The PDK used here is ASAP7 with modified .lib files: the timing, capacitance and power values were changed, while the .lef, .gds and wire RC files are unchanged. All results below are for the modified .lib, and differ from what the original PDK gives.

<file path="config.mk">
export PLATFORM = asap7
export DESIGN_NAME = ucie_ctl_sb_req_queue
export DESIGN_NICKNAME = d
export VERILOG_FILES = /design/src/rtl/ucie_ctl_sb_req_queue.sv
export SDC_FILE = /design/constraint.sdc
export NUM_CORES = 1
export LEC_CHECK = 0
export BUFFER_PORTS_ARGS = -buffer_cell BUFx2_ASAP7_75t_R
export CORE_MARGIN = 1
export CORE_UTILIZATION = 55
export CORNER = WC
export CTS_CLUSTER_SIZE = 24
export DETAILED_ROUTE_END_ITERATION = 16
export PLACE_DENSITY = 0.79
export SYNTH_ARGS = -nofsm -noshare
export SYNTH_HDL_FRONTEND = slang
export SYNTH_SLANG_ARGS = --single-unit
export WC_NLDM_LIB_FILES = /design/modified/asap7sc7p5t_AO_RVT_SS_nldm_211120.lib /design/modified/asap7sc7p5t_INVBUF_RVT_SS_nldm_220122.lib /design/modified/asap7sc7p5t_OA_RVT_SS_nldm_211120.lib /design/modified/asap7sc7p5t_SIMPLE_RVT_SS_nldm_211120.lib /design/modified/asap7sc7p5t_SEQ_RVT_SS_nldm_220123.lib
</file>
<file path="constraint.sdc">
# times in ps, capacitances in fF
create_clock -name i_clk -period 1440 [get_ports i_clk]
set_clock_uncertainty 10 [all_clocks]
set_input_delay 360 -clock i_clk [delete_from_list [all_inputs] [get_ports i_clk]]
set_output_delay 360 -clock i_clk [all_outputs]
set_load 5 [all_outputs]
</file>
<file path="src/rtl/ucie_ctl_sb_req_queue.sv">
// Sideband request queue: buffers CTL message requests and issues them one at
// a time to the SB top, tracking busy until completion with an ack timeout.
module ucie_ctl_sb_req_queue #(
  parameter int DEPTH  = 4,
  parameter int ACK_TO = 8,
  localparam int CW    = $clog2(DEPTH + 1)
) (
  input  logic          i_clk,
  input  logic          i_rst,
  input  logic          i_req_vld,
  input  logic [4:0]    i_req_decode,
  input  logic [31:0]   i_req_cap,
  output logic          o_req_rdy,
  output logic          o_valid_lp_sb,
  output logic [4:0]    o_rdi_lp_sb_decode,
  output logic [31:0]   o_rdi_lp_adv_cap_value,
  input  logic          i_pl_sb_busy,
  output logic [CW-1:0] o_q_count,
  output logic          o_q_empty,
  output logic          o_ack_timeout,
  output logic          o_idle
);

  localparam int AW = (DEPTH > 1) ? $clog2(DEPTH) : 1;
  localparam int TW = (ACK_TO > 1) ? $clog2(ACK_TO) : 1;

  typedef enum logic [1:0] {IDLE, SEND, WAIT_ACK, WAIT_DONE} state_t;

  state_t         state, state_d;
  logic [TW-1:0]  ack_cnt, ack_cnt_d;
  logic [36:0]    mem [DEPTH];
  logic [AW-1:0]  wr_ptr, rd_ptr;
  logic [CW-1:0]  count;
  logic           push, pop, timeout;
  logic           valid_q;
  logic [4:0]     dec_q;
  logic [31:0]    cap_q;

  assign o_req_rdy = (count != CW'(DEPTH));
  assign o_q_empty = (count == '0);
  assign push      = i_req_vld && o_req_rdy;

  always_ff @(posedge i_clk) begin
    if (push) mem[wr_ptr] <= {i_req_decode, i_req_cap};
  end

  // DEPTH is a power of two, so pointers wrap by natural overflow
  always_ff @(posedge i_clk or negedge i_rst) begin
    if (!i_rst) begin
      wr_ptr <= '0;
      rd_ptr <= '0;
      count  <= '0;
    end else begin
      if (push) wr_ptr <= wr_ptr + 1'b1;
      if (pop)  rd_ptr <= rd_ptr + 1'b1;
      case ({push, pop})
        2'b10:   count <= count + 1'b1;
        2'b01:   count <= count - 1'b1;
        default: count <= count;
      endcase
    end
  end

  always_comb begin
    state_d   = state;
    ack_cnt_d = ack_cnt;
    pop       = 1'b0;
    timeout   = 1'b0;
    case (state)
      IDLE: begin
        if (!o_q_empty && !i_pl_sb_busy) begin
          pop     = 1'b1;
          state_d = SEND;
        end
      end
      SEND: begin
        state_d   = WAIT_ACK;
        ack_cnt_d = '0;
      end
      WAIT_ACK: begin
        if (i_pl_sb_busy) begin
          state_d = WAIT_DONE;
        end else if (ack_cnt == TW'(ACK_TO - 1)) begin
          timeout = 1'b1;
          state_d = IDLE;
        end else begin
          ack_cnt_d = ack_cnt + 1'b1;
        end
      end
      WAIT_DONE: begin
        if (!i_pl_sb_busy) state_d = IDLE;
      end
      default: state_d = IDLE;
    endcase
  end

  always_ff @(posedge i_clk or negedge i_rst) begin
    if (!i_rst) begin
      state   <= IDLE;
      ack_cnt <= '0;
      valid_q <= 1'b0;
      dec_q   <= '0;
      cap_q   <= '0;
    end else begin
      state   <= state_d;
      ack_cnt <= ack_cnt_d;
      valid_q <= (state_d == SEND);
      if (pop) {dec_q, cap_q} <= mem[rd_ptr];
    end
  end

  assign o_valid_lp_sb          = valid_q;
  assign o_rdi_lp_sb_decode     = dec_q;
  assign o_rdi_lp_adv_cap_value = cap_q;
  // Timeout is flagged in the final WAIT_ACK cycle itself
  assign o_ack_timeout          = timeout;
  assign o_q_count              = count;
  assign o_idle                 = (state == IDLE) && o_q_empty;

endmodule

</file>
<file path="asap7_excerpts/config.mk">
# Excerpt of asap7/config.mk
# A value set with ?= is a default, which the design's own settings replace.
export DONT_USE_CELLS          = *x1p*_ASAP7* *xp*_ASAP7*
export DONT_USE_CELLS          += SDF* ICG*
export PLACE_DENSITY ?= 0.60
export MIN_ROUTING_LAYER       ?= M2
export MIN_CLK_ROUTING_LAYER   ?= M4
export MAX_ROUTING_LAYER       ?= M7
</file>
<file path="asap7_excerpts/tech.lef">
# Excerpt of asap7/lef/asap7_tech_1x_201209.lef
LAYER M1
  TYPE ROUTING ;
  DIRECTION VERTICAL ;
  PITCH 0.036 ;
  WIDTH 0.018 ;
END M1
LAYER M2
  TYPE ROUTING ;
  DIRECTION HORIZONTAL ;
  WIDTH 0.018 ;
  PITCH 0.045 0.036 ;
END M2
LAYER M3
  TYPE ROUTING ;
  DIRECTION VERTICAL ;
  PITCH 0.036 ;
  WIDTH 0.018 ;
END M3
LAYER M4
  TYPE ROUTING ;
  DIRECTION HORIZONTAL ;
  PITCH 0.048 ;
  WIDTH 0.024 ;
END M4
LAYER M5
  TYPE ROUTING ;
  DIRECTION VERTICAL ;
  PITCH 0.048 ;
  WIDTH 0.024 ;
END M5
LAYER M6
  TYPE ROUTING ;
  DIRECTION HORIZONTAL ;
  PITCH 0.064 ;
  WIDTH 0.032 ;
END M6
LAYER M7
  TYPE ROUTING ;
  DIRECTION VERTICAL ;
  PITCH 0.064 ;
  WIDTH 0.032 ;
  TYPE ROUTING ;
  DIRECTION VERTICAL ;
END M7
# Excerpt of asap7/lef/asap7sc7p5t_28_R_1x_220121a.lef
SITE asap7sc7p5t
  CLASS CORE ;
  SIZE 0.054 BY 0.270 ;
END asap7sc7p5t
</file>
<file path="asap7_excerpts/setRC.tcl">
# Excerpt of asap7/setRC.tcl
# Resistance in kohm and capacitance in fF, per um of wire. Final timing uses extracted values instead.
set_layer_rc -layer M2 -resistance 4.62311E-02 -capacitance 1.84542E-01
set_layer_rc -layer M3 -resistance 3.63251E-02 -capacitance 1.53955E-01
set_layer_rc -layer M4 -resistance 2.03083E-02 -capacitance 1.89434E-01
set_layer_rc -layer M5 -resistance 1.93005E-02 -capacitance 1.71593E-01
set_layer_rc -layer M6 -resistance 1.18619E-02 -capacitance 1.76146E-01
set_layer_rc -layer M7 -resistance 1.25311E-02 -capacitance 1.47030E-01
set_wire_rc -signal -resistance 3.23151E-02 -capacitance 1.73323E-01
set_wire_rc -clock -resistance 5.13971E-02 -capacitance 1.44549E-01
</file>
<file path="asap7_excerpts/modified/cells.lib">
/* Modified .lib (not the original ASAP7 values) */
/* An excerpt, not the whole library; the values are the modified ones that the flow read. Cells:
   for some kinds of gate, the type with the most instances after synthesis of run 1. It also covers
   part of the worst setup path after synthesis of run 1. Some of that path's arcs have their delay
   table, with only the index points near the path's slews and loads. Further tables are examples,
   with their first few index points only. All files have the units and conditions of the first.
   Everything else is left out. */
/* /design/modified/asap7sc7p5t_AO_RVT_SS_nldm_211120.lib (modified) */
library (asap7sc7p5t_AO_RVT_SS_nldm_211120) {
  delay_model : table_lookup;
  capacitive_load_unit (1,ff);
  leakage_power_unit : "1pW";
  time_unit : "1ps";
  voltage_unit : "1V";
  nom_voltage : 0.63;
  lu_table_template (delay_template_7x7_x1) {
    variable_1 : input_net_transition;
    variable_2 : total_output_net_capacitance;
  }
  power_lut_template (power_template_7x7_x1) {
    variable_1 : input_transition_time;
    variable_2 : total_output_net_capacitance;
  }
  cell (AO21x1_ASAP7_75t_R) {
    area : 0.08748;
    leakage_power () {
      value : 1627.48;
    }
    pin (Y) {
      direction : output;
      function : "(A1 * A2) + (B)";
      timing () {
        related_pin : "A1";
        timing_sense : positive_unate;
        timing_type : combinational;
        cell_rise (delay_template_7x7_x1) {
          index_1 ("5, 10");
          index_2 ("0.72, 1.44");
          values ( \
            "24.7757, 30.0478", \
            "26.0436, 31.3188" \
          );
        }
      }
      internal_power () {
        related_pin : "B";
        when : "(!A1 * !A2)";
        rise_power (power_template_7x7_x1) {
          index_1 ("5, 10, 20");
          index_2 ("0.72, 1.44, 2.88");
          values ( \
            "0.0866958, 0.0895398, 0.0917133", \
            "0.0841845, 0.0871386, 0.0895174", \
            "0.0795672, 0.082181, 0.0851406" \
          );
        }
      }
    }
    pin (A1) {
      direction : input;
      capacitance : 0.463055;
      rise_capacitance : 0.463055;
      fall_capacitance : 0.456354;
    }
    pin (A2) {
      direction : input;
      capacitance : 0.475427;
      rise_capacitance : 0.475213;
      fall_capacitance : 0.475427;
    }
    pin (B) {
      direction : input;
      capacitance : 0.476227;
      rise_capacitance : 0.472807;
      fall_capacitance : 0.476227;
    }
  }
}
/* /design/modified/asap7sc7p5t_INVBUF_RVT_SS_nldm_220122.lib (modified) */
library (asap7sc7p5t_INVBUF_RVT_SS_nldm_211120) {
  lu_table_template (delay_template_7x7_x1) {
    variable_1 : input_net_transition;
    variable_2 : total_output_net_capacitance;
  }
  cell (BUFx2_ASAP7_75t_R) {
    area : 0.0729;
    leakage_power () {
      value : 2809.99;
    }
    pin (Y) {
      direction : output;
      function : "A";
      timing () {
        related_pin : "A";
        timing_sense : positive_unate;
        timing_type : combinational;
        cell_rise (delay_template_7x7_x1) {
          index_1 ("5, 10, 20");
          index_2 ("1.44, 2.88");
          values ( \
            "34.1699, 41.5867", \
            "36.8259, 44.2758", \
            "41.8558, 49.2386" \
          );
        }
      }
    }
    pin (A) {
      direction : input;
      capacitance : 0.460915;
      rise_capacitance : 0.460915;
      fall_capacitance : 0.460801;
    }
  }
  cell (INVx1_ASAP7_75t_R) {
    area : 0.04374;
    leakage_power () {
      value : 827.375;
    }
    pin (Y) {
      direction : output;
      function : "!A";
      timing () {
        related_pin : "A";
        timing_sense : negative_unate;
        timing_type : combinational;
        cell_rise (delay_template_7x7_x1) {
          index_1 ("10, 20");
          index_2 ("2.88, 5.76");
          values ( \
            "27.4895, 47.1876", \
            "31.3677, 51.0426" \
          );
        }
      }
    }
    pin (A) {
      direction : input;
      capacitance : 0.376198;
      rise_capacitance : 0.376198;
      fall_capacitance : 0.375773;
    }
  }
}
/* /design/modified/asap7sc7p5t_OA_RVT_SS_nldm_211120.lib (modified) */
library (asap7sc7p5t_OA_RVT_SS_nldm_211120) {
  lu_table_template (delay_template_7x7_x1) {
    variable_1 : input_net_transition;
    variable_2 : total_output_net_capacitance;
  }
  power_lut_template (power_template_7x7_x1) {
    variable_1 : input_transition_time;
    variable_2 : total_output_net_capacitance;
  }
  cell (OA211x2_ASAP7_75t_R) {
    area : 0.11664;
    leakage_power () {
      value : 2356.96;
    }
    pin (Y) {
      direction : output;
      function : "(A1 * B * C) + (A2 * B * C)";
      timing () {
        related_pin : "A1";
        timing_sense : positive_unate;
        timing_type : combinational;
        cell_rise (delay_template_7x7_x1) {
          index_1 ("5, 10, 20");
          index_2 ("1.44, 2.88, 5.76");
          values ( \
            "41.6173, 48.7942, 60.8079", \
            "43.1435, 50.3029, 62.3311", \
            "46.401, 53.5812, 65.5884" \
          );
        }
      }
      internal_power () {
        related_pin : "C";
        when : "(!A1 * A2 * B)";
        rise_power (power_template_7x7_x1) {
          index_1 ("5, 10");
          index_2 ("1.44, 2.88, 5.76");
          values ( \
            "0.139878, 0.143544, 0.148755", \
            "0.13922, 0.142897, 0.148157" \
          );
        }
      }
    }
    pin (A1) {
      direction : input;
      capacitance : 0.303187;
      rise_capacitance : 0.301536;
      fall_capacitance : 0.303187;
    }
    pin (A2) {
      direction : input;
      capacitance : 0.32254;
      rise_capacitance : 0.32254;
      fall_capacitance : 0.322239;
    }
    pin (B) {
      direction : input;
      capacitance : 0.244511;
      rise_capacitance : 0.244511;
      fall_capacitance : 0.241156;
    }
    pin (C) {
      direction : input;
      capacitance : 0.251355;
      rise_capacitance : 0.251355;
      fall_capacitance : 0.24674;
    }
  }
}
/* /design/modified/asap7sc7p5t_SIMPLE_RVT_SS_nldm_211120.lib (modified) */
library (asap7sc7p5t_SIMPLE_RVT_SS_nldm_211120) {
  lu_table_template (delay_template_7x7_x1) {
    variable_1 : input_net_transition;
    variable_2 : total_output_net_capacitance;
  }
  cell (AND3x1_ASAP7_75t_R) {
    area : 0.08748;
    leakage_power () {
      value : 1296.71;
    }
    pin (Y) {
      direction : output;
      function : "(A * B * C)";
      timing () {
        related_pin : "A";
        timing_sense : positive_unate;
        timing_type : combinational;
        cell_rise (delay_template_7x7_x1) {
          index_1 ("5, 10, 20");
          index_2 ("0.72, 1.44, 2.88");
          values ( \
            "36.8938, 43.6053, 55.2488", \
            "38.2864, 44.9584, 56.6352", \
            "41.4787, 48.1702, 59.8388" \
          );
        }
      }
    }
    pin (A) {
      direction : input;
      capacitance : 0.362121;
      rise_capacitance : 0.36105;
      fall_capacitance : 0.362121;
    }
    pin (B) {
      direction : input;
      capacitance : 0.337348;
      rise_capacitance : 0.337348;
      fall_capacitance : 0.331309;
    }
    pin (C) {
      direction : input;
      capacitance : 0.336826;
      rise_capacitance : 0.336826;
      fall_capacitance : 0.329621;
    }
  }
  cell (NAND2x1_ASAP7_75t_R) {
    area : 0.08748;
    leakage_power () {
      value : 1764.43;
    }
    pin (Y) {
      direction : output;
      function : "(!A) + (!B)";
      timing () {
        related_pin : "A";
        timing_sense : negative_unate;
        timing_type : combinational;
        cell_rise (delay_template_7x7_x1) {
          index_1 ("5, 10");
          index_2 ("0.72, 1.44");
          values ( \
            "14.7943, 19.4853", \
            "16.4193, 21.1507" \
          );
        }
      }
    }
    pin (A) {
      direction : input;
      capacitance : 0.82316;
      rise_capacitance : 0.82316;
      fall_capacitance : 0.794254;
    }
    pin (B) {
      direction : input;
      capacitance : 0.822755;
      rise_capacitance : 0.822673;
      fall_capacitance : 0.822755;
    }
  }
  cell (NOR2x1_ASAP7_75t_R) {
    area : 0.08748;
    leakage_power () {
      value : 1447.21;
    }
    pin (Y) {
      direction : output;
      function : "(!A * !B)";
      timing () {
        related_pin : "A";
        timing_sense : negative_unate;
        timing_type : combinational;
        cell_rise (delay_template_7x7_x1) {
          index_1 ("5, 10");
          index_2 ("0.72, 1.44, 2.88");
          values ( \
            "17.9887, 23.9873, 35.8536", \
            "20.0941, 26.1372, 38.0523" \
          );
        }
      }
    }
    pin (A) {
      direction : input;
      capacitance : 0.846185;
      rise_capacitance : 0.821783;
      fall_capacitance : 0.846185;
    }
    pin (B) {
      direction : input;
      capacitance : 0.860089;
      rise_capacitance : 0.860089;
      fall_capacitance : 0.858538;
    }
  }
  cell (OR2x2_ASAP7_75t_R) {
    area : 0.08748;
    pin (Y) {
      direction : output;
      function : "(A) + (B)";
      timing () {
        related_pin : "A";
        timing_sense : positive_unate;
        timing_type : combinational;
        cell_fall (delay_template_7x7_x1) {
          index_1 ("5, 10");
          index_2 ("2.88, 5.76");
          values ( \
            "32.9619, 39.9486", \
            "34.1018, 41.0848" \
          );
        }
      }
    }
    pin (A) {
      direction : input;
      capacitance : 0.331124;
      rise_capacitance : 0.32525;
      fall_capacitance : 0.331124;
    }
    pin (B) {
      direction : input;
      capacitance : 0.340775;
      rise_capacitance : 0.340775;
      fall_capacitance : 0.34007;
    }
  }
  cell (OR3x1_ASAP7_75t_R) {
    area : 0.08748;
    leakage_power () {
      value : 1009.46;
    }
    pin (Y) {
      direction : output;
      function : "(A) + (B) + (C)";
      timing () {
        related_pin : "C";
        timing_sense : positive_unate;
        timing_type : combinational;
        cell_fall (delay_template_7x7_x1) {
          index_1 ("10, 20, 40");
          index_2 ("0.72, 1.44");
          values ( \
            "35.8694, 40.3483", \
            "37.4947, 41.9667", \
            "40.4688, 44.9355" \
          );
        }
      }
    }
    pin (A) {
      direction : input;
      capacitance : 0.384425;
      rise_capacitance : 0.384425;
      fall_capacitance : 0.383907;
    }
    pin (B) {
      direction : input;
      capacitance : 0.357632;
      rise_capacitance : 0.353016;
      fall_capacitance : 0.357632;
    }
    pin (C) {
      direction : input;
      capacitance : 0.357997;
      rise_capacitance : 0.351743;
      fall_capacitance : 0.357997;
    }
  }
  cell (TIEHIx1_ASAP7_75t_R) {
    area : 0.04374;
    leakage_power () {
      value : 0.947957;
    }
    pin (H) {
      direction : output;
      function : "1";
    }
  }
  cell (XNOR2x2_ASAP7_75t_R) {
    area : 0.16038;
    leakage_power () {
      value : 3378.36;
    }
    pin (Y) {
      direction : output;
      function : "(A * B) + (!A * !B)";
      timing () {
        related_pin : "A";
        timing_sense : positive_unate;
        timing_type : combinational;
        when : "B";
        cell_rise (delay_template_7x7_x1) {
          index_1 ("5, 10");
          index_2 ("1.44, 2.88, 5.76");
          values ( \
            "44.794, 53.0607, 67.3442", \
            "46.653, 54.9227, 69.2075" \
          );
        }
      }
    }
    pin (A) {
      direction : input;
      capacitance : 0.676643;
      rise_capacitance : 0.676033;
      fall_capacitance : 0.676643;
    }
    pin (B) {
      direction : input;
      capacitance : 0.644093;
      rise_capacitance : 0.644093;
      fall_capacitance : 0.580236;
    }
  }
}
/* /design/modified/asap7sc7p5t_SEQ_RVT_SS_nldm_220123.lib (modified) */
library (asap7sc7p5t_SEQ_RVT_SS_nldm_220123) {
  lu_table_template (delay_template_7x7) {
    variable_1 : input_net_transition;
    variable_2 : total_output_net_capacitance;
  }
  power_lut_template (passive_power_template_7x1) {
    variable_1 : input_transition_time;
  }
  cell (DFFHQNx1_ASAP7_75t_R) {
    area : 0.2916;
    leakage_power () {
      value : 5163.11;
    }
    pin (QN) {
      direction : output;
      function : "IQN";
      timing () {
        related_pin : "CLK";
        timing_sense : non_unate;
        timing_type : rising_edge;
        cell_rise (delay_template_7x7) {
          index_1 ("5, 10, 20");
          index_2 ("0.72, 1.44");
          values ( \
            "84.739, 94.1377", \
            "86.9616, 96.3539", \
            "91.4883, 100.875" \
          );
        }
      }
    }
    pin (CLK) {
      direction : input;
      capacitance : 0.35731;
      rise_capacitance : 0.357254;
      fall_capacitance : 0.35731;
      internal_power () {
        when : "(!D * !QN)";
        fall_power (passive_power_template_7x1) {
          index_1 ("5, 10");
          values ( \
            "0.591206, 0.588451" \
          );
        }
      }
    }
    pin (D) {
      direction : input;
      capacitance : 0.419781;
      rise_capacitance : 0.419781;
      fall_capacitance : 0.414926;
    }
    ff (IQN,IQNN) {
      clocked_on : "CLK";
      next_state : "!D";
    }
  }
}
</file>
(results with the modified .lib)
; ---- Use of the excerpt's cells after synthesis of run 1
[synth_cells_by_type]
columns = cell_type, n, area_um2
row1 = INVx1, 160, 6.998
row2 = AO21x1, 149, 13.035
row3 = DFFHQNx1, 148, 43.157
row4 = NAND2x1, 83, 7.261
row5 = OA211x2, 79, 9.215
row6 = AND3x1, 77, 6.736
row7 = NOR2x1, 74, 6.474
row8 = BUFx2, 57, 4.155
row9 = OR3x1, 42, 3.674
row10 = XNOR2x2, 5, 0.802
row11 = OR2x2, 2, 0.175
row12 = TIEHIx1, 1, 0.044
row13 = types not in the excerpt (16), 164, 31.959
row14 = total, 1041, 133.684

; ---- Worst setup path after synthesis of run 1, arc by arc
; No wires, ideal clock.
[synth_launch]
path_kind = in2out
input_arrival_ps = 360.0
[synth_arcs]
columns = cell_type, pins, edges, input_slew_ps, load_cap_fF, cell_delay_ps, t_out_ps
row1 = OR2x2, A->Y, fall->fall, 0.0, 2.96, 32.0, 392.0
row2 = OR3x1, C->Y, fall->fall, 22.1, 0.38, 35.7, 427.7
row3 = INVx1, A->Y, fall->rise, 12.9, 5.00, 43.1, 470.8
[synth_capture]
t_arrival_ps = 470.8
required_time_ps = 1070.0
slack_ps = 599.2

(results with the modified .lib)
==> summary.md, run 1 <==
| Metric | Value |
|---|---|
| Status | `finished, final reports clean` |
| Unrepaired setup endpoints after global routing | `false` |
| Cell type of the slowest stage on the worst timing path | `BUFx2_ASAP7_75t_R` |
| Async set-reset flop share out of synthesis | `0.253` |
| # fillers | `1276` |
| Most common library cell in the layout ignoring fill and taps | `INVx1_ASAP7_75t_R` |
| Number of distinct library cells after synthesis | `28` |
| Post-CTS Setup Repair Bufs | `0` |
| Overall Global Routing Usage | `0.0945` |
| Total of max-cap violations | `0` |
| Critical setup path kind | `input port to primary output` |
| Die Y-Extent | `17.6 µm` |
| Number of remaining DRC errors | `0` |
| Max transition margin | `0.234` |
| Synth top area share | `0.323` |
| # setup viols final | `0` |
| Number of diodes | `0` |
| Crit path arrival time | `545 ps` |
| Clock edge transition at the registers on the reported setup and hold paths | `35 ps` |
| Fraction of the cycle the final worst path needs | `0.635` |
| Clk sink count | `198` |
| Starting DRC count in detailed routing | `241` |
| Path type of the worst min-delay path | `flip-flop to flip-flop` |
| Maximum count of clock buffers along a single path | `2` |
| Clock Latency Late Sink | `178 ps` |
| Timing-limited maximum frequency | `1090 MHz` |
| Max-slew violation count | `0` |
| Num CTS Buffers | `17` |
| Chip width | `17.6 µm` |
| Count of nets after finishing | `1132` |
| Total power per unit cell area | `5180 nW/µm²` |
| Sequential area share after synthesis | `0.465` |
| Post-detailed-placement half-perimeter wirelength | `1480 µm` |
| Cell repeated most along the worst path | `BUFx2_ASAP7_75t_R` |
| VDD IR-drop max | `1.99 mV` |
| I/O pin count | `86` |
| Largest fanout on the critical path | `6` |
| Netlist area before placement | `134 µm²` |
| Buffers added on ports | `85` |
| Min Clock Period, post-route | `915 ps` |
| Weighted congestion reported at the end of routability-driven placement | `0.549` |
| Detailed-routing iteration count for the pre-antenna-repair pass | `4` |
| Initial core utilization | `0.559` |
| Total length of routed M3 wires | `1130 µm` |
| Post-synthesis cell count | `1041` |
| Flip-flop cell with the highest count after synthesis | `DFFHQNx1_ASAP7_75t_R` |
| Min-delay src | `mem[1][31]$_DFFE_PP_` |
| Largest cells by area after synthesis | `DFFHQNx1_ASAP7_75t_R, DFFASRHQNx1_ASAP7_75t_R, AO21x1_ASAP7_75t_R` |
| Commonest cells after routing, fill and taps aside | `INVx1_ASAP7_75t_R, AO21x1_ASAP7_75t_R, DFFHQNx1_ASAP7_75t_R` |
| Crit path launch | `i_pl_sb_busy` |
| Number of buffers inserted by hold repair at cts | `0` |
| Placed Instance Area | `135 µm²` |
| M2 wire length | `937 µm` |
| Number of cell rows | `57` |
| Slew of the pin with the lowest slew margin | `245 ps` |
| Vias per inst | `7.11` |
| WL/cell | `1.94 µm` |
| Wire length of the first global-routing pass | `3770 µm` |
| Post-Route WL | `2370 µm` |
| CP max stage delay | `56 ps` |
| Worst path buffer plus inverter count | `3` |
| Total length of routed M4 wires | `260 µm` |
| Number of nets with antenna violations after routing | `0` |
| Clock root buffer | `BUFx4_ASAP7_75t_R` |
| Core Box Area | `239 µm²` |
| Setup TNS | `0 ps` |
| Fraction of final layout cells with drive strength greater than 1 | `0.236` |
| Worst setup SP type | `input port` |
| Critical Path End Type | `primary output` |
| Final standard cell area without fillers | `140 µm²` |
| Clock tree from TritonCTS | `built` |
| Reg-to-reg startpoint | `o_q_count[2]$_DFFE_PN0P_` |
| Sum of overflow across all layers after global routing | `0` |
| Mean area per synthesized cell | `0.128 µm²` |
| Via count of the first global-routing pass | `7709` |
| CP Data Required Time | `1070 ps` |
| Pin count of the biggest net entering global routing | `93` |
| Depth of the CTS H-tree | `4` |
| Total Power Consumption | `0.726 mW` |
| Area overhead of the layout relative to synthesis | `4.85%` |
| Static leakage power | `1940 nW` |
| CP top delay family | `buffers and inverters` |
| Count of synthesis-stage warnings from yosys | `1` |
| Number of storage elements in the synthesis netlist | `198` |
| Largest area contributor in the netlist | `DFFHQNx1_ASAP7_75t_R` |
| CP cell instances | `BUFx2 -> OR2x2 -> OR3x1 -> INVx1 -> BUFx2` |
| Full die area | `309 µm²` |
| Final hold viol count | `0` |
| Number of vias in the routed layout | `8666` |
| PostCTS Resize Cnt | `0` |
-- flip-flops by register name (all words and copies together) (netlist names) --
signal	count
o_valid_lp_sb	1
mem	148
o_rdi_lp_adv_cap_value	32
rd_ptr	2
wr_ptr	2
state	2
ack_cnt	3
o_q_count	3
o_rdi_lp_sb_decode	5
-- Yosys cell counts (all sizes together) (2+ instances only) --
cell type  number
AND2            3
AND3           77
AO21          150
BUF           114
DFFASRHQN      50
DFFHQN        148
INV           161
NAND2          83
NOR2           74
OA21           40
OA211          79
OAI21           4
OR2             2
OR3            43
OR4             2
XNOR2           7
-- kinds of logic (layout without fill, tap and decap cells) --
| logic type | after synthesis | after routing | synth area share |
|---|---|---|---|
| simple gates | 285 | 285 | 0.187 |
| compound gates | 275 | 275 | 0.203 |
| buf+inv | 275 | 289 | 0.136 |
| flops | 198 | 198 | 0.465 |
| xor+xnor | 7 | 7 | 0.00862 |
| other cells | 1 | 50 | 0.000327 |
-- per-layer routing --
metal  part of all wire  track usage  vias to the layer above
M3                 0.48        0.189                      524
M2                 0.40        0.227                     4697
M4                 0.11       0.0300                       57
M7                    0            0                        -
M5                0.019       0.0174                        0
M6                    0            0                        0
M1                    -            -                     3388
-- path summary, 6_finish.rpt --
| kind | endpoint | slack (ps) | cells after the start |
|---|---|---|---|
| worst max-delay path | o_ack_timeout | 525 | 5 |
| worst min-delay path | mem[1][31]$_DFFE_PP_ | 84 | 1 |
| worst max register to register | o_q_count[0]$_DFFE_PN0P_ | 753 | 5 |
| worst min register to register | mem[1][31]$_DFFE_PP_ | 84 | 1 |
| max in group asynchronous | o_rdi_lp_adv_cap_value[5]$_DFFE_PN0P_ | 1045 | 2 |
| min in group asynchronous | o_rdi_lp_adv_cap_value[21]$_DFFE_PN0P_ | 176 | 1 |
-- power by group --
| part | switching, mW | internal, mW |
|---|---|---|
| Clock | 0.0393 | 0.0489 |
| Combinational | 0.132 | 0.153 |
| Sequential | 0.0329 | 0.318 |
| Total | 0.204 | 0.520 |
-- worst reg2reg max path, stage delays in order (launching register included) --
cell	delay, ps
DFFASRHQNx1_ASAP7_75t_R	156
AND3x1_ASAP7_75t_R	56
OR3x2_ASAP7_75t_R	102
INVx2_ASAP7_75t_R	142
XNOR2x2_ASAP7_75t_R	151
XNOR2x1_ASAP7_75t_R	26
-- final cells by class --
type / instances / area [µm²] / area share
clock buffer: 19 / 3.72 / 0.0265
clock inverter: 13 / 1.14 / 0.00811
inverter: 161 / 7.09 / 0.0506
multi-input combinational: 567 / 53.3 / 0.380
sequential: 198 / 62.1 / 0.443
tap: 114 / 3.32 / 0.0237
tie: 50 / 2.19 / 0.0156
timing repair buffer: 96 / 7.29 / 0.0520
-- stage by stage --
step,hold WS (ps),util,setup WS [ps],cells
after floorplan,79.5,-,599,1090
after detailed placement,85.0,0.565,525,1186
final,83.9,0.586,525,1218
after CTS,85.0,0.586,524,1218
after global routing,89.2,0.586,519,1218
after global placement,84.8,0.565,523,1186
(Power assumes the default switching activity.)
==> run 2, diff against run 1 <==
--- a/config.mk
+++ b/config.mk
@@ -7,11 +7,11 @@
 export LEC_CHECK = 0
 export BUFFER_PORTS_ARGS = -buffer_cell BUFx2_ASAP7_75t_R
 export CORE_MARGIN = 1
-export CORE_UTILIZATION = 55
+export CORE_UTILIZATION = 54
 export CORNER = WC
 export CTS_CLUSTER_SIZE = 24
 export DETAILED_ROUTE_END_ITERATION = 16
-export PLACE_DENSITY = 0.79
+export PLACE_DENSITY = 0.81
 export SYNTH_ARGS = -nofsm -noshare
 export SYNTH_HDL_FRONTEND = slang
 export SYNTH_SLANG_ARGS = --single-unit
==> constraint.sdc (replaced) <==
# times in ps, capacitances in fF
create_clock -name i_clk -period 745 [get_ports i_clk]
set_clock_uncertainty 10 [all_clocks]
set_input_delay 186.25 -clock i_clk [delete_from_list [all_inputs] [get_ports i_clk]]
set_output_delay 186.25 -clock i_clk [all_outputs]
set_load 5 [all_outputs]
(results with the modified .lib)
==> run 2 against run 1 <==
Sequential power is 93% higher. Register-to-register slack worse by 560 ps. Final cell count is 0.57% higher. Critical path depth is 2 lower. Sequential share of layout area is 0.92 points lower. Core utilization is 0.83 points higher. Count of clock-buffer cells in the layout is 2 lower. Setup slack worse by 490 ps. First-iteration DRC count is 4.1% lower. Total power is 95% higher. Largest cell class unchanged.
==> summary.md, run 2 (synthesis gave the netlist of run 1 again) <==
| Metric | Value |
|---|---|
| Post-Route WL | `2370 µm (+0.21%)` |
| Clock tree from TritonCTS | `built` |
| CP max stage delay | `152 ps (+96 ps)` |
| Die Y-Extent | `17.7 µm (+0.82%)` |
| Starting DRC count in detailed routing | `231 (-4.1%)` |
| Wire length of the first global-routing pass | `3810 µm (+1.2%)` |
| CP cell instances | `AND3x1 -> AND3x1 -> BUFx2` |
| Num CTS Buffers | `17 (unchanged)` |
| Most common library cell in the layout ignoring fill and taps | `INVx1_ASAP7_75t_R` |
| Maximum count of clock buffers along a single path | `2 (unchanged)` |
| Worst setup margin | `35.1 ps (-490 ps)` |
| Pin count of the biggest net entering global routing | `82 (-12%)` |
| Sum of overflow across all layers after global routing | `0 (unchanged)` |
| Weighted congestion reported at the end of routability-driven placement | `0.539 (-1.8%)` |
| Max-slew violation count | `0 (unchanged)` |
| Largest fanout on the critical path | `10 (+4)` |
| Min Clock Period, post-route | `710 ps` |
| Number of cell rows | `57 (unchanged)` |
| WL/cell | `1.94 µm (-0.36%)` |
| Full die area | `314 µm² (+1.6%)` |
| PostCTS Resize Cnt | `0 (unchanged)` |
| # setup viols final | `0 (unchanged)` |
| Cell type of the slowest stage on the worst timing path | `DFFASRHQNx1_ASAP7_75t_R` |
| Core Box Area | `241 µm² (+0.69%)` |
| Most flops, register | `mem` |
| Fraction of the cycle the final worst path needs | `0.953` |
| Worst path buffer plus inverter count | `1 (-2)` |
| Detailed-routing iteration count for the pre-antenna-repair pass | `4 (unchanged)` |
| Depth of the CTS H-tree | `4 (unchanged)` |
| Setup TNS | `0 ps (unchanged)` |
| # fillers | `1244 (-2.5%)` |
| Crit path arrival time | `514 ps (-31 ps)` |
| Fraction of final layout cells with drive strength greater than 1 | `0.243 (+0.00752)` |
| Post-detailed-placement half-perimeter wirelength | `1490 µm (+0.62%)` |
| Area overhead of the layout relative to synthesis | `7.08%` |
| Clk sink count | `198 (unchanged)` |
| Clock root buffer | `BUFx4_ASAP7_75t_R` |
| Slew of the pin with the lowest slew margin | `264 ps (+18.8 ps)` |
| Cells on worst reg2reg path | `4 (-1)` |
| Worst r2r dst | `o_rdi_lp_adv_cap_value[13]$_DFFE_PN0P_` |
| Buffers added on ports | `85 (unchanged)` |
| Cell repeated most along the worst path | `AND3x1_ASAP7_75t_R` |
| Reg-to-reg startpoint | `rd_ptr[0]$_DFFE_PN0P_` |
| Static leakage power | `1980 nW (+2.3%)` |
| Number of diodes | `0 (unchanged)` |
| Number of buffers inserted by hold repair at cts | `0 (unchanged)` |
| Initial core utilization | `0.555 (-0.00385)` |
| VDD IR-drop max | `3.64 mV (+82%)` |
| Number of remaining DRC errors | `0 (unchanged)` |
| Count of nets after finishing | `1139 (+0.62%)` |
| Commonest cells after routing, fill and taps aside | `INVx1_ASAP7_75t_R, AO21x1_ASAP7_75t_R, DFFHQNx1_ASAP7_75t_R` |
| Total of max-cap violations | `0 (unchanged)` |
| Via count of the first global-routing pass | `7747 (+0.49%)` |
| Total power per unit cell area | `9870 nW/µm² (+91%)` |
| Final hold viol count | `0 (unchanged)` |
| Max transition margin | `0.175 (-0.0589)` |
| CP top delay family | `flip-flops` |
| Critical Path End Type | `primary output` |
| Worst R2R Setup Slack | `191 ps (-562 ps)` |
| Max reg flops | `148 (unchanged)` |
| CP Data Required Time | `549 ps (-521 ps)` |
| Unrepaired setup endpoints after global routing | `false` |
| Clock edge transition at the registers on the reported setup and hold paths | `38 ps (+3 ps)` |
| Overall Global Routing Usage | `0.0915 (-0.00297)` |
| Path type of the worst min-delay path | `input port to asynchronous set/reset pin` |
| Clock Latency Late Sink | `179 ps (about the same)` |
| Critical setup path kind | `flip-flop to primary output` |
| Vias per inst | `7.04 (-1.1%)` |
| Post-CTS Setup Repair Bufs | `0 (unchanged)` |
| Number of nets with antenna violations after routing | `0 (unchanged)` |
| Status | `finished, final reports clean` |
| Pre-CTS setup slack | `178 ps (-347 ps)` |
| Number of vias in the routed layout | `8623 (-0.50%)` |
| I/O pin count | `86 (unchanged)` |
| Timing-limited maximum frequency | `1410 MHz` |
| Chip width | `17.7 µm (+0.82%)` |
| Worst setup SP type | `flip-flop` |
run 2: cell types whose count changed in the layout (fill, tap and decap cells not counted), sizes merged:
cell | before | now
CKINVDC | 0 | 9
INV | 174 | 167
BUF | 115 | 120
run 2: power breakdown:
group	switching, mW	internal [mW]	total [mW]
clock	0.0834	0.0943	0.178
sequential	0.0629	0.615	0.679
combinational	0.257	0.299	0.557
total	0.403	1.01	1.41
run 2: worst max-delay path by stage:
stage	start	endpoint	slack (ps)	cells past startpoint
2_1_floorplan	o_q_count[2]$_DFFE_PN0P_	o_idle	217	4
3_3_place_gp	i_pl_sb_busy	o_ack_timeout	178	5
3_5_place_dp	i_pl_sb_busy	o_ack_timeout	178	5
4_1_cts	o_q_count[2]$_DFFE_PN0P_	o_idle	36	3
5_1_grt	o_q_count[2]$_DFFE_PN0P_	o_idle	16	3
6_report	o_q_count[2]$_DFFE_PN0P_	o_idle	35	3
run 2: worst register-to-register path: stages, from the launching register on:
cell	delay, ps
DFFASRHQNx1_ASAP7_75t_R	202
INVx2_ASAP7_75t_R	134
OA211x2_ASAP7_75t_R	121
OR3x1_ASAP7_75t_R	44
OA21x2_ASAP7_75t_R	33
run 2: metal layers:
metal	vias up	track usage	routed length, µm
M1	3401	-	-
M2	4625	0.232	970
M3	537	0.170	1080
M4	60	0.0258	266
M5	0	0.0217	58
M6	0	0	0
M7	-	0	0
run 2: final cells by class:
class | count | area, µm² | area share
Tie cell | 50 | 2.19 | 0.0153
Tap cell | 114 | 3.32 | 0.0232
Timing Repair Buffer | 103 | 8.19 | 0.0572
Sequential cell | 198 | 62.1 | 0.434
Clock inverter | 15 | 3.56 | 0.0249
Multi-Input combinational cell | 567 | 53.3 | 0.372
Inverter | 161 | 7.09 | 0.0495
Clock buffer | 17 | 3.37 | 0.0235
run 2: stage by stage:
stage          total power [mW]  cells   util  hold slack, ps  cell area [µm²]
2_1_floorplan              1.24   1090      -            79.5              136
3_3_place_gp               1.24   1193  0.565            82.8              136
3_5_place_dp               1.25   1193  0.565            83.1              136
4_1_cts                    1.42   1225  0.594            29.4              143
5_1_grt                    1.46   1225  0.594            20.8              143
6_report                   1.41   1225  0.594            28.0              143
==> run 3, diff against run 2 <==
--- a/config.mk
+++ b/config.mk
@@ -5,13 +5,14 @@
 export SDC_FILE = /design/constraint.sdc
 export NUM_CORES = 1
 export LEC_CHECK = 0
+export ABC_AREA = 1
 export BUFFER_PORTS_ARGS = -buffer_cell BUFx2_ASAP7_75t_R
 export CORE_MARGIN = 1
-export CORE_UTILIZATION = 54
+export CORE_UTILIZATION = 55
 export CORNER = WC
 export CTS_CLUSTER_SIZE = 24
 export DETAILED_ROUTE_END_ITERATION = 16
-export PLACE_DENSITY = 0.81
+export PLACE_DENSITY = 0.82
 export SYNTH_ARGS = -nofsm -noshare
 export SYNTH_HDL_FRONTEND = slang
 export SYNTH_SLANG_ARGS = --single-unit
(results with the modified .lib)
==> run 3 against run 2 <==
Setup slack lost 4.1 ps. Count of clock-buffer cells in the layout grew 2. Global-route usage shrank 0.85 points. Combinational power grew 11%. Die area grew 7.5%. Total power grew 4.1%. Largest cell class unchanged. Register-to-register slack lost 33 ps. Core utilization shrank 4.0 points.
==> summary.md, run 3 <==
| Metric | Value |
|---|---|
| Status | `finished, final reports clean` |
| Buffers added on ports | `85 (unchanged)` |
| Total Power Consumption | `1.47 mW (+4.1%)` |
| Total power per unit cell area | `10000 nW/µm² (+1.8%)` |
| Reg-to-reg startpoint | `o_q_count[0]$_DFFE_PN0P_` |
| Die Y-Extent | `18.4 µm (+3.7%)` |
| Critical Path End Type | `primary output` |
| Number of remaining DRC errors | `0 (unchanged)` |
| Number of cell rows | `60 (+5.3%)` |
| Worst r2r dst | `mem[1][14]$_DFFE_PP_` |
| # fillers | `1333 (+7.2%)` |
| Fraction of the cycle the final worst path needs | `0.958 (+0.00546)` |
| Number of diodes | `0 (unchanged)` |
| Switching power share of the total | `0.305 (+0.0193)` |
| Clock root buffer | `BUFx4_ASAP7_75t_R` |
| Most common library cell in the layout ignoring fill and taps | `NAND2x1_ASAP7_75t_R` |
| Clock edge transition at the registers on the reported setup and hold paths | `38 ps (about the same)` |
| Count of nets after finishing | `1113 (-2.3%)` |
| Post-detailed-placement half-perimeter wirelength | `1450 µm (-2.6%)` |
| CP max stage delay | `167 ps (+15 ps)` |
| Timing-limited maximum frequency | `1400 MHz (-0.57%)` |
| Flip-flop cell with the highest count after synthesis | `DFFHQNx1_ASAP7_75t_R` |
| Combinational Power Share | `0.419 (+0.025)` |
| Worst R2R Setup Slack | `158 ps (-33 ps)` |
| Maximum count of clock buffers along a single path | `2 (unchanged)` |
| Overall Global Routing Usage | `0.0830 (-0.00850)` |
| Clk sink count | `198 (unchanged)` |
| VDD IR-drop max | `4.28 mV (+18%)` |
| Async set-reset flop share out of synthesis | `0.253 (unchanged)` |
| Switching power total | `0.448 mW (+11%)` |
| Pin count of the biggest net entering global routing | `76 (-7.3%)` |
| Unrepaired setup endpoints after global routing | `false` |
| Post-synthesis cell count | `1120 (+7.6%)` |
| Crit path arrival time | `518 ps (+4 ps)` |
| Count of synthesis-stage warnings from yosys | `1 (unchanged)` |
| Synth top area share | `0.292 (-0.0306)` |
| CP Data Required Time | `549 ps (about the same)` |
| Via count of the first global-routing pass | `7690 (-0.74%)` |
| Cell type of the slowest stage on the worst timing path | `DFFASRHQNx1_ASAP7_75t_R` |
| Final hold viol count | `0 (unchanged)` |
| Mean area per synthesized cell | `0.132 µm² (+2.7%)` |
| Largest area contributor in the netlist | `DFFHQNx1_ASAP7_75t_R` |
| Chip width | `18.4 µm (+3.7%)` |
| WL/cell | `1.87 µm (-3.2%)` |
| I/O pin count | `86 (unchanged)` |
| Commonest cells in the synthesized netlist | `NAND2x1_ASAP7_75t_R, OA21x2_ASAP7_75t_R, DFFHQNx1_ASAP7_75t_R, BUFx3_ASAP7_75t_R, INVx1_ASAP7_75t_R` |
| Sequential area share after synthesis | `0.421 (-0.0441)` |
| Vias per inst | `6.85 (-2.6%)` |
| Total of max-cap violations | `0 (unchanged)` |
| Path type of the worst min-delay path | `input port to asynchronous set/reset pin` |
| Full die area | `338 µm² (+7.5%)` |
| Sum of overflow across all layers after global routing | `0 (unchanged)` |
| Static leakage power | `2100 nW (+5.7%)` |
| CP cell instances | `NAND3x1 -> NOR2x1 -> BUFx2` |
| Number of storage elements in the synthesis netlist | `198 (unchanged)` |
| Detailed-routing iteration count for the pre-antenna-repair pass | `4 (unchanged)` |
| Cells on worst reg2reg path | `6 (+2)` |
| Clock tree from TritonCTS | `built` |
| Number of vias in the routed layout | `8260 (-4.2%)` |
| Fraction of final layout cells with drive strength greater than 1 | `0.297 (+0.0537)` |
| Number of nets with antenna violations after routing | `0 (unchanged)` |
| Weighted congestion reported at the end of routability-driven placement | `0.531 (-1.5%)` |
| Worst setup SP type | `flip-flop` |
| PostCTS Resize Cnt | `0 (unchanged)` |
| Critical setup path kind | `flip-flop to primary output` |
| Max reg flops | `148 (unchanged)` |
| Cell with the most instances after synthesis | `NAND2x1_ASAP7_75t_R` |
| Setup TNS | `0 ps (unchanged)` |
| Largest fanout on the critical path | `6 (-4)` |
| Netlist area before placement | `148 µm² (+10%)` |
| Share of power burned in registers | `0.459 (-0.021)` |
| Post-Route Hold Slack | `16.2 ps (-11.8 ps)` |
| Worst setup path endpoint | `o_idle` |
| Wire length of the first global-routing pass | `3710 µm (-2.8%)` |
| Min Clock Period, post-route | `714 ps (+4.07 ps)` |
| Initial core utilization | `0.559 (+0.00436)` |
| Crit path launch | `o_q_count[1]$_DFFE_PN0P_` |
| Internal | `1.02 mW (+1.3%)` |
| Post-CTS Setup Repair Bufs | `0 (unchanged)` |
| Starting DRC count in detailed routing | `170 (-26%)` |
| Portion of total power attributed to the clock network | `0.123 (-0.003)` |
| Depth of the CTS H-tree | `4 (unchanged)` |
| Commonest cells after routing, fill and taps aside | `NAND2x1_ASAP7_75t_R, OA21x2_ASAP7_75t_R, DFFHQNx1_ASAP7_75t_R` |
| Number of distinct library cells after synthesis | `24 (-14%)` |
| Largest cells by area after synthesis | `DFFHQNx1_ASAP7_75t_R, DFFASRHQNx1_ASAP7_75t_R, NAND2x1_ASAP7_75t_R` |
| Core Box Area | `264 µm² (+9.6%)` |
| # setup viols final | `0 (unchanged)` |
| Most flops, register | `mem` |
| Clock Latency Late Sink | `181 ps (+2 ps)` |
| Num CTS Buffers | `17 (unchanged)` |
| Post-Route WL | `2260 µm (-4.8%)` |
| Number of buffers inserted by hold repair at cts | `0 (unchanged)` |
| Slew of the pin with the lowest slew margin | `258 ps (-6.19 ps)` |
| Max-slew violation count | `0 (unchanged)` |
| Area overhead of the layout relative to synthesis | `-0.898%` |
| Max transition margin | `0.194 (+0.0193)` |
==> run 3: changes by cell type after synthesis, moves of 34 or more <==
cell,before,now
OA21x2_ASAP7_75t_R,40,172
NAND2x1_ASAP7_75t_R,83,208
BUFx3_ASAP7_75t_R,28,110
AO21x1_ASAP7_75t_R,149,68
OA211x2_ASAP7_75t_R,79,0
INVx1_ASAP7_75t_R,160,82
AND3x1_ASAP7_75t_R,77,0
AOI21x1_ASAP7_75t_R,1,40
OR3x1_ASAP7_75t_R,42,8
==> run 3: cell type report <==
cell class | instances | area, µm² | share of cell area
clock buffers | 19 | 3.72 | 0.0254
clock inverters | 13 | 2.89 | 0.0197
inverters | 83 | 3.69 | 0.0252
multi-input cells | 623 | 60.4 | 0.412
flip-flops and latches | 198 | 62.1 | 0.424
well taps | 120 | 3.50 | 0.0239
tie cells | 50 | 2.19 | 0.0149
repair buffers | 99 | 7.90 | 0.0540
==> run 3: how the worst min path moves through the flow <==
| stage | start | to |
|---|---|---|
| final | i_rst | o_rdi_lp_adv_cap_value[17]$_DFFE_PN0P_ |
| after global routing | i_rst | o_rdi_lp_adv_cap_value[20]$_DFFE_PN0P_ |
| after CTS | i_rst | o_rdi_lp_adv_cap_value[17]$_DFFE_PN0P_ |
| after detailed placement | o_rdi_lp_adv_cap_value[12]$_DFFE_PN0P_ | o_rdi_lp_adv_cap_value[12]$_DFFE_PN0P_ |
| after global placement | o_rdi_lp_adv_cap_value[12]$_DFFE_PN0P_ | o_rdi_lp_adv_cap_value[12]$_DFFE_PN0P_ |
| after floorplan | o_rdi_lp_adv_cap_value[0]$_DFFE_PN0P_ | o_rdi_lp_adv_cap_value[0]$_DFFE_PN0P_ |
==> run 3: cell families after synthesis <==
kind of cell,after synthesis,share of synthesized area
AO/OA/AOI/OAI,321,0.225
XOR/XNOR,3,0.00326
buffers and inverters,298,0.170
flip-flops,198,0.421
other,1,0.000296
AND/OR/NAND/NOR,299,0.181
==> run 3: power by group through the flow <==
stage                     clock [mW]  combinational [mW]  sequential (mW)
after floorplan                    0               0.722            0.676
after global placement             0               0.611            0.686
after detailed placement           0               0.616            0.688
after CTS                      0.182               0.619            0.675
after global routing           0.190               0.651            0.681
final                          0.180               0.616            0.675
==> run 3: critical path, delay by kind of cell (launching register included) <==
kind | cells | cell delay (ps)
buffers and inverters | 1 | 67
flip-flops | 1 | 167
AND/OR/NAND/NOR | 2 | 103
==> run 3: metrics by stage <==
stage,instances,cell area (µm²),utilization,setup WS (ps)
global route,1205,146,0.554,0.998
finish,1205,146,0.554,31.0
global placement,1173,140,0.529,158
CTS,1205,146,0.554,22.2
floorplan,1169,150,-,242
detailed placement,1173,140,0.529,151
==> run 3: per-layer routing <==
| layer | global-route usage | vias up | routed length (µm) |
|---|---|---|---|
| M5 | 0.0246 | 0 | 63 |
| M2 | 0.199 | 4552 | 921 |
| M3 | 0.157 | 375 | 1050 |
| M6 | 0 | 0 | 0 |
| M7 | 0 | - | 0 |
| M1 | - | 3273 | - |
| M4 | 0.0280 | 60 | 222 |
